$ cat src/rtl/sevseg_pkg.sv
// Shared constants and nibble-to-segment decode for the 8-digit seven-segment scanner.
// Segment patterns are active-low, ordered g,f,e,d,c,b,a.
package sevseg_pkg;

  localparam int NUM_DIGITS = 8;

  localparam logic [6:0] SEG_0    = 7'h40;
  localparam logic [6:0] SEG_1    = 7'h79;
  localparam logic [6:0] SEG_2    = 7'h24;
  localparam logic [6:0] SEG_3    = 7'h30;
  localparam logic [6:0] SEG_4    = 7'h19;
  localparam logic [6:0] SEG_5    = 7'h12;
  localparam logic [6:0] SEG_6    = 7'h02;
  localparam logic [6:0] SEG_7    = 7'h78;
  localparam logic [6:0] SEG_8    = 7'h00;
  localparam logic [6:0] SEG_9    = 7'h10;
  localparam logic [6:0] SEG_DASH = 7'h3F;
  localparam logic [6:0] SEG_OFF  = 7'h7F;

  // Non-BCD codes 10..15 render as a dash so corrupt data is visible.
  function automatic logic [6:0] seg_decode(input logic [3:0] nib);
    case (nib)
      4'd0:    seg_decode = SEG_0;
      4'd1:    seg_decode = SEG_1;
      4'd2:    seg_decode = SEG_2;
      4'd3:    seg_decode = SEG_3;
      4'd4:    seg_decode = SEG_4;
      4'd5:    seg_decode = SEG_5;
      4'd6:    seg_decode = SEG_6;
      4'd7:    seg_decode = SEG_7;
      4'd8:    seg_decode = SEG_8;
      4'd9:    seg_decode = SEG_9;
      default: seg_decode = SEG_DASH;
    endcase
  endfunction

endpackage

$ cat src/rtl/sevseg_scan8_decoder.sv
// Combinational BCD nibble to active-low seven-segment pattern.
import sevseg_pkg::*;

module sevseg_decoder (
  input  logic [3:0] nibble,
  output logic [6:0] seg
);

  assign seg = seg_decode(nibble);

endmodule

$ cat src/rtl/sevseg_scan8.sv
// 8-digit multiplexed seven-segment scanner with per-frame snapshot and blanking guard.
// Optional leading-zero blanking per 4-digit group when SEVSEG_LZB_EN is defined.
import sevseg_pkg::*;

module sevseg_scan8 #(
  parameter int         TICKS_PER_DIGIT = 100000,
  parameter int         BLANK_TICKS     = 256,
  parameter logic [7:0] DP_MASK         = 8'h10
) (
  input  logic        clk,
  input  logic        rst,
  input  logic [31:0] digits,
  output logic [7:0]  an,
  output logic [6:0]  seg,
  output logic        dp,
  output logic        frame_done
);

  localparam int TW = $clog2(TICKS_PER_DIGIT);
  localparam logic [TW-1:0] TICK_LAST  = TW'(TICKS_PER_DIGIT - 1);
  localparam logic [TW-1:0] TICK_BLANK = TW'(BLANK_TICKS);

  logic [TW-1:0] tick;
  logic [2:0]    idx;
  logic [31:0]   snap;
  logic [3:0]    cur_nib;
  logic [6:0]    dec_seg;
  logic          lz_blank;
  logic          slot_end;
  logic          frame_end;

  assign slot_end  = (tick == TICK_LAST);
  assign frame_end = slot_end && (idx == 3'd7);
  assign cur_nib   = snap[{idx, 2'b00} +: 4];

  sevseg_decoder u_dec (
    .nibble (cur_nib),
    .seg    (dec_seg)
  );

`ifdef SEVSEG_LZB_EN
  // Blank when this digit and every higher digit of its group are zero;
  // the lowest digit of each group is always shown.
  always_comb begin
    lz_blank = (idx[1:0] != 2'd0);
    for (int j = 0; j < 4; j++) begin
      if ((2'(j) >= idx[1:0]) && (snap[{idx[2], 2'(j), 2'b00} +: 4] != 4'd0))
        lz_blank = 1'b0;
    end
  end
`else
  assign lz_blank = 1'b0;
`endif

  always_ff @(posedge clk) begin
    if (rst) begin
      tick       <= '0;
      idx        <= 3'd0;
      snap       <= 32'd0;
      an         <= 8'hFF;
      seg        <= SEG_OFF;
      dp         <= 1'b1;
      frame_done <= 1'b0;
    end else begin
      tick <= slot_end ? '0 : tick + 1'b1;
      if (slot_end)
        idx <= idx + 3'd1;
      // Snapshot only at the frame boundary so a frame never tears.
      if (frame_end)
        snap <= digits;
      frame_done <= frame_end;
      if (tick < TICK_BLANK) begin
        an  <= 8'hFF;
        seg <= SEG_OFF;
        dp  <= 1'b1;
      end else begin
        an  <= ~(8'b1 << idx);
        seg <= lz_blank ? SEG_OFF : dec_seg;
        dp  <= ~DP_MASK[idx];
      end
    end
  end

endmodule

$ cat config.mk
export PLATFORM = ihp-sg13g2
export DESIGN_NAME = sevseg_scan8
export DESIGN_NICKNAME = d
export VERILOG_FILES = /design/src/rtl/sevseg_pkg.sv /design/src/rtl/sevseg_scan8_decoder.sv /design/src/rtl/sevseg_scan8.sv
export SDC_FILE = /design/constraint.sdc
export NUM_CORES = 1
export LEC_CHECK = 0
export ABC_CLOCK_PERIOD_IN_PS = 4000
export BUFFER_PORTS_ARGS = -buffer_cell sg13g2_buf_2
export CELL_PAD_IN_SITES_DETAIL_PLACEMENT = 1
export CELL_PAD_IN_SITES_GLOBAL_PLACEMENT = 2
export CORE_MARGIN = 22
export CORE_UTILIZATION = 43
export CTS_CLUSTER_SIZE = 4
export DETAILED_ROUTE_END_ITERATION = 8
export PLACE_DENSITY = 0.93
export SLEW_MARGIN = 15
export SYNTH_ARGS = -nofsm -noshare
export SYNTH_HDL_FRONTEND = slang
export SYNTH_SLANG_ARGS = --single-unit
$ cat constraint.sdc
create_clock -name clk -period 4 [get_ports clk]
set_input_delay 0.8 -clock clk [delete_from_list [all_inputs] [get_ports clk]]
set_output_delay 0.8 -clock clk [all_outputs]
set_load 0.005 [all_outputs]
==> results of run 1 <==
## cell usage after synthesis (2+ instances only)
library cell  count  share of area
or3_1             2         0.0039
buf_2             3         0.0042
xnor2_1           9          0.020
and2_1            6         0.0084
inv_1             4         0.0034
or2_1             2         0.0028
o21ai_1           7         0.0098
nand2b_1          2         0.0028
a21oi_1          14          0.020
and4_1            2         0.0045
dfrbpq_1         70           0.53
a21oi_2          30          0.067
nand3_1          12          0.017
nor3_1            7         0.0098
buf_16            3          0.021
nor2_1           28          0.031
nand4_1           6          0.010
buf_8             3          0.011
xor2_1            9          0.020
buf_1             8         0.0090
nor4_1            3         0.0051
mux2_1            9          0.025
mux4_1            4          0.024
buf_4             6          0.013
nor2b_1           3         0.0042
nand2_1          49          0.055
nand2_2          30          0.051
## flip-flops by register name, indices dropped and copies added, names as in the netlist, named ones only
register    cells
tick           17
frame_done      1
seg             7
snap           32
dp              1
an              8
idx             3
## layer usage
| layer | wire (µm) | track usage | up-vias |
|---|---|---|---|
| Metal4 | 127 | 0.000325 | 0 |
| Metal2 | 6300 | 0.154 | 1070 |
| Metal5 | 0 | 0 | - |
| Metal3 | 4440 | 0.0833 | 22 |
| Metal1 | - | - | 1410 |
## area by class of cell
cell class,instances,area share
tie,70,0.0665
inverter,5,0.00380
timing repair buffer,72,0.0803
multi-input combinational,240,0.342
sequential,70,0.449
clock inverter,10,0.00713
clock buffer,17,0.0513
## through the flow
stage          hold slack [ps]  area [µm²]
3_3_place_gp               242        7190
3_5_place_dp               252        7190
2_1_floorplan              226        6950
6_report                   260        7640
4_1_cts                    266        7640
5_1_grt                    273        7640
## how the worst min path moves through the flow
stage	cells past startpoint	end	slack [ps]	start
4_1_cts	1	dp	270	flop
3_3_place_gp	1	dp	240	flop
6_report	1	dp	260	flop
3_5_place_dp	1	dp	250	flop
2_1_floorplan	1	dp	230	flop
5_1_grt	1	dp	270	flop
## cells by family after synthesis
logic type | share of synthesized area
AOI/OAI and AO/OA | 0.101
xor gates and xnor gates | 0.0405
buffers and inverters | 0.0633
DFF | 0.531
muxes | 0.0489
other | 0.00112
and+or+nand+nor | 0.214
## report_power, final
group,internal (mW),switching (mW)
logic,0.0105,0.0192
registers,0.926,0.00172
clock network,0.308,0.193
## worst max-delay path: stages (launching register included)
cell and delay (ps):
dfrbpq_1 220, and4_1 210, and2_2 140, and3_1 220, and4_1 330, buf_1 250, buf_1 230, nand2_2 110
a21oi_2 70
==> impl_metrics.json, run 1 <==
{
  "dr.pass1.iters": 4,
  "syn-instance-count": 339,
  "p_leak_nw": 442,
  "cts_made_buffers": 17,
  "fin_util": 0.516,
  "clockBufferDepth": 2,
  "grt.total_usage": 0.0573,
  "multi_input_comb_area_um2": 2610,
  "mostFrequentLayoutCells": "70 x dfrbpq_1, 70 x tiehi, 50 x buf_2",
  "ys_seq_elements": 70,
  "drv_fanout": 1,
  "grt_max_degree": 17,
  "insertion_delay_ps": 330,
  "r2r_start": "tick[1]",
  "final_max_slew_viol_count": 0,
  "dp_slack_ps": 2090,
  "drtIter0Drc": 74,
  "initial_core_util": 0.436,
  "ant_nets": 0,
  "nWellTaps": 0,
  "cts_sinks": 70,
  "fin_crit_sh": 0.476,
  "critical_path_class": "flop to flop",
  "n_fill_cell": 986,
  "ys.flop_type": "dfrbpq_1",
  "fin_skew_ps": 4.59,
  "required_ps": 4200,
  "post-cts-setup-buffers": 0,
  "drt-total-wl_um": 10900,
  "syn_area_um2": 6450,
  "hold_violations": 0,
  "yosysUniqueCellTypes": 35,
  "clk_pin_slew_ps": 30,
  "die_area_um2": 27700,
  "gr-total-overflow": 0,
  "synthToLayoutAreaGrowth_pct": 18.3,
  "avgViaCountPerCell": 5.17,
  "cts_resized": 0,
  "remaining_drc_errors": 0,
  "worstSetupStartpoint": "tick[1]",
  "die_w_um": 167,
  "vdd_drop_max_uv": 2120,
  "antenna_cells": 0,
  "maxCapViolations": 0,
  "cp_data_arrival_time_ps": 2110,
  "place_inst": 457,
  "gp_congestion": 0.511,
  "worstMarginPinSlew_ps": 447,
  "fin_crit_ps": 1910,
  "min_path_type": "flop to flop",
  "startpoint_type": "flop",
  "setup_ws_ps": 2090,
  "power_density_nw_per_um2": 191,
  "drive_above_1_share": 0.267,
  "ys_seq_area_frac": 0.531,
  "seq_area_um2": 3430,
  "final_cells": 484,
  "wl_per_cell_um": 22.5,
  "worstSetupEndpointType": "flop",
  "clock.fmax_mhz": 525,
  "antenna_found_initial": 0,
  "fin_nets": 510,
  "setup-violations-final": 0,
  "failed_checks": "fanout limit",
  "die_y_um": 167,
  "rsz0062_at_grt": "no",
  "row_count": 32,
  "crit_path_end": "snap[16]",
  "grt_pass1_wl_um": 17900,
  "worstReg2RegEnd": "snap[16]",
  "dp_hpwl_um": 8810,
  "finalPower_mw": 1.46,
  "io_buffer_count": 50,
  "avgSynthCellArea_um2": 19.0,
  "critPathMaxFanout": 8,
  "yosys_warnings": 1,
  "status": "finished with violations",
  "relSlewSlack": 0.822,
  "reg2reg_depth": 8,
  "io_pins": 51,
  "h-tree-depth": 4,
  "fin_tns_setup_ps": 0,
  "postCtsHoldBufs": 0,
  "vias": 2502,
  "coreArea_um2": 14800,
  "r2r_slack_ps": 2090,
  "cts_tree": "done",
  "first_global_vias": 2831,
  "root_buffer": "buf_4"
}
Power figures use the tool's default switching activity.
==> run 2, diff against run 1 <==
--- a/config.mk
+++ b/config.mk
@@ -5,15 +5,15 @@
 export SDC_FILE = /design/constraint.sdc
 export NUM_CORES = 1
 export LEC_CHECK = 0
-export ABC_CLOCK_PERIOD_IN_PS = 4000
+export ABC_CLOCK_PERIOD_IN_PS = 1700
 export BUFFER_PORTS_ARGS = -buffer_cell sg13g2_buf_2
 export CELL_PAD_IN_SITES_DETAIL_PLACEMENT = 1
 export CELL_PAD_IN_SITES_GLOBAL_PLACEMENT = 2
 export CORE_MARGIN = 22
-export CORE_UTILIZATION = 43
+export CORE_UTILIZATION = 36
 export CTS_CLUSTER_SIZE = 4
 export DETAILED_ROUTE_END_ITERATION = 8
-export PLACE_DENSITY = 0.93
+export PLACE_DENSITY = 0.83
 export SLEW_MARGIN = 15
 export SYNTH_ARGS = -nofsm -noshare
 export SYNTH_HDL_FRONTEND = slang
==> constraint.sdc (replaced) <==
create_clock -name clk -period 1.7 [get_ports clk]
set_input_delay 0.34 -clock clk [delete_from_list [all_inputs] [get_ports clk]]
set_output_delay 0.34 -clock clk [all_outputs]
set_load 0.005 [all_outputs]
==> run 2 against run 1 <==
Net effect:
- the run still ends with fanout limit unresolved
- combinational power up 140%
- critical path depth unchanged
- utilization down 7.8 points
- highest routed layer unchanged
==> impl_metrics.json, run 2 (same netlist as run 1, synthesis figures left out) <==
{
  "r2r_slack_ps": 160,
  "fin_crit_sh": 0.906,
  "crit_chain": "and4_1 > and2_2 > and3_1 > and4_1 > buf_2 > buf_2 > nand2_2 > a21oi_2",
  "insertion_delay_ps": 340,
  "grt_max_degree": 17,
  "path_delay_family": "simple AND/OR/NAND/NOR gates",
  "cts_tree": "done",
  "drtIter0Drc": 82,
  "drive_above_1_share": 0.286,
  "worstReg2RegEnd": "snap[9]",
  "failed_checks": "fanout limit",
  "power_frac_comb": 0.021,
  "worstMarginPinSlew_ps": 302,
  "io_pins": 51,
  "dr.pass1.iters": 4,
  "first_global_vias": 2901,
  "worstHoldPathCells": 3,
  "holdPathEnd": "snap[3]",
  "required_ps": 1900,
  "cts_made_buffers": 17,
  "regMostFlops": "snap",
  "drt-total-wl_um": 11200,
  "cp_data_arrival_time_ps": 1740,
  "startpoint_type": "flop",
  "clk_pin_slew_ps": 30,
  "clockBufferDepth": 2,
  "coreArea_um2": 17700,
  "p_leak_nw": 608,
  "io_buffer_count": 50,
  "die_w_um": 178,
  "r2r_start": "tick[0]",
  "reg2reg_depth": 8,
  "cts_sinks": 70,
  "gr-total-overflow": 0,
  "metal2Wirelength_um": 6060,
  "antenna_cells": 0,
  "fin_crit_ps": 1540,
  "finalPower_mw": 3.45,
  "worst_path_largest_cell_delay_ps": 230,
  "wl_metal3_um": 5120,
  "critPathMaxFanout": 8,
  "fin_util": 0.438,
  "antenna_found_initial": 0,
  "wl_per_cell_um": 22.9,
  "critical_path_class": "flop to flop",
  "relSlewSlack": 0.879,
  "clock.fmax_mhz": 650,
  "ant_nets": 0,
  "largest_reg_flops": 32,
  "row_count": 35,
  "min_path_type": "primary input to flop",
  "hold_start": "digits[3]",
  "p_sw_mw": 0.520,
  "worstSetupEndpointType": "flop",
  "grt.total_usage": 0.0513,
  "place_inst": 462,
  "cp_slowest_cell": "dfrbpq_1",
  "final_cells": 490,
  "fin_skew_ps": 7.99,
  "fin_tns_setup_ps": 0,
  "grt_pass1_wl_um": 18100,
  "swShare": 0.151,
  "maxCapViolations": 0,
  "rsz0062_at_grt": "no",
  "die_area_um2": 31600,
  "setup-violations-final": 0,
  "h-tree-depth": 4,
  "reg_top3": "snap (32), tick (17), an (8)",
  "mostFrequentLayoutCells": "70 x dfrbpq_1, 70 x tiehi, 56 x buf_2",
  "p_int_mw": 2.93,
  "seq_power_share": 0.632,
  "cp.buffers_inverters": 2,
  "hold_violations": 0,
  "fin_nets": 516,
  "die_y_um": 178,
  "wl_metal4_um": 48,
  "remaining_drc_errors": 0,
  "vdd_drop_max_uv": 5140,
  "final_max_slew_viol_count": 0,
  "gp_congestion": 0.512,
  "synthToLayoutAreaGrowth_pct": 19.8,
  "power_density_nw_per_um2": 446,
  "nWellTaps": 0,
  "initial_core_util": 0.366,
  "drv_fanout": 1,
  "dp_hpwl_um": 8740,
  "vias": 2555,
  "p_clk_frac": 0.347,
  "status": "finished with violations",
  "avgViaCountPerCell": 5.21,
  "root_buffer": "buf_4"
}
## run 2: cell count changes in the layout (fill, tap and decap cells not counted), sizes merged
cell  previous run  this run
buf             89        95
## run 2: area by class of cell
class | count | area [µm²]
fill | 1234 | 9920
sequential | 70 | 3430
multi-input combinational | 240 | 2610
timing repair buffer | 78 | 713
tie | 70 | 508
clock buffer | 17 | 392
clock inverter | 10 | 54.4
inverter | 5 | 29.0
## run 2: through the flow
stage	cell area (µm²)	worst slack [ps]	hold slack (ps)
global placement	7270	166	245
detailed placement	7270	146	238
CTS	7720	129	157
floorplan	6950	412	226
global route	7730	23.3	142
finish	7730	160	173
## run 2: worst register-to-register path: cells and delay by family (launching register included)
family                 cells  stage delay, ps
flip-flops                 1             230
AND/OR/NAND/NOR            5             830
AO/OA/AOI/OAI              1              60
buffers and inverters      2             300
## run 2: how the worst max path moves through the flow
stage	startpoint	to	slack, ps	depth (start not counted)
after CTS	tick[0]	snap[22]	130	7
after detailed placement	tick[0]	snap[22]	150	7
final	tick[0]	snap[9]	160	8
after global routing	tick[0]	snap[13]	20	8
after global placement	tick[1]	snap[26]	170	7
after floorplan	tick[1]	snap[16]	410	9
## run 2: timing repair
| item | CTS | global route |
|---|---|---|
| hold buffers | 0 | 0 |
| setup buffers | 0 | 1 |
| endpoints found under the setup margin | 0 | 3 |
| resized for setup | 0 | 0 |
## run 2: per-layer routing
| layer | track usage | vias to the layer above | share of wire |
|---|---|---|---|
| Metal5 | 0 | - | 0 |
| Metal4 | 0 | 0 | 0.0043 |
| Metal2 | 0.128 | 1122 | 0.54 |
| Metal3 | 0.0827 | 12 | 0.46 |
| Metal1 | - | 1421 | - |
## run 2: power by group through the flow
stage,Sequential [mW],Clock [mW],Combinational [mW]
4_1_cts,2.18,1.23,0.0707
6_report,2.18,1.20,0.0718
2_1_floorplan,2.20,0,0.0338
5_1_grt,2.18,1.31,0.0816
3_3_place_gp,2.20,0,0.0696
3_5_place_dp,2.20,0,0.0703
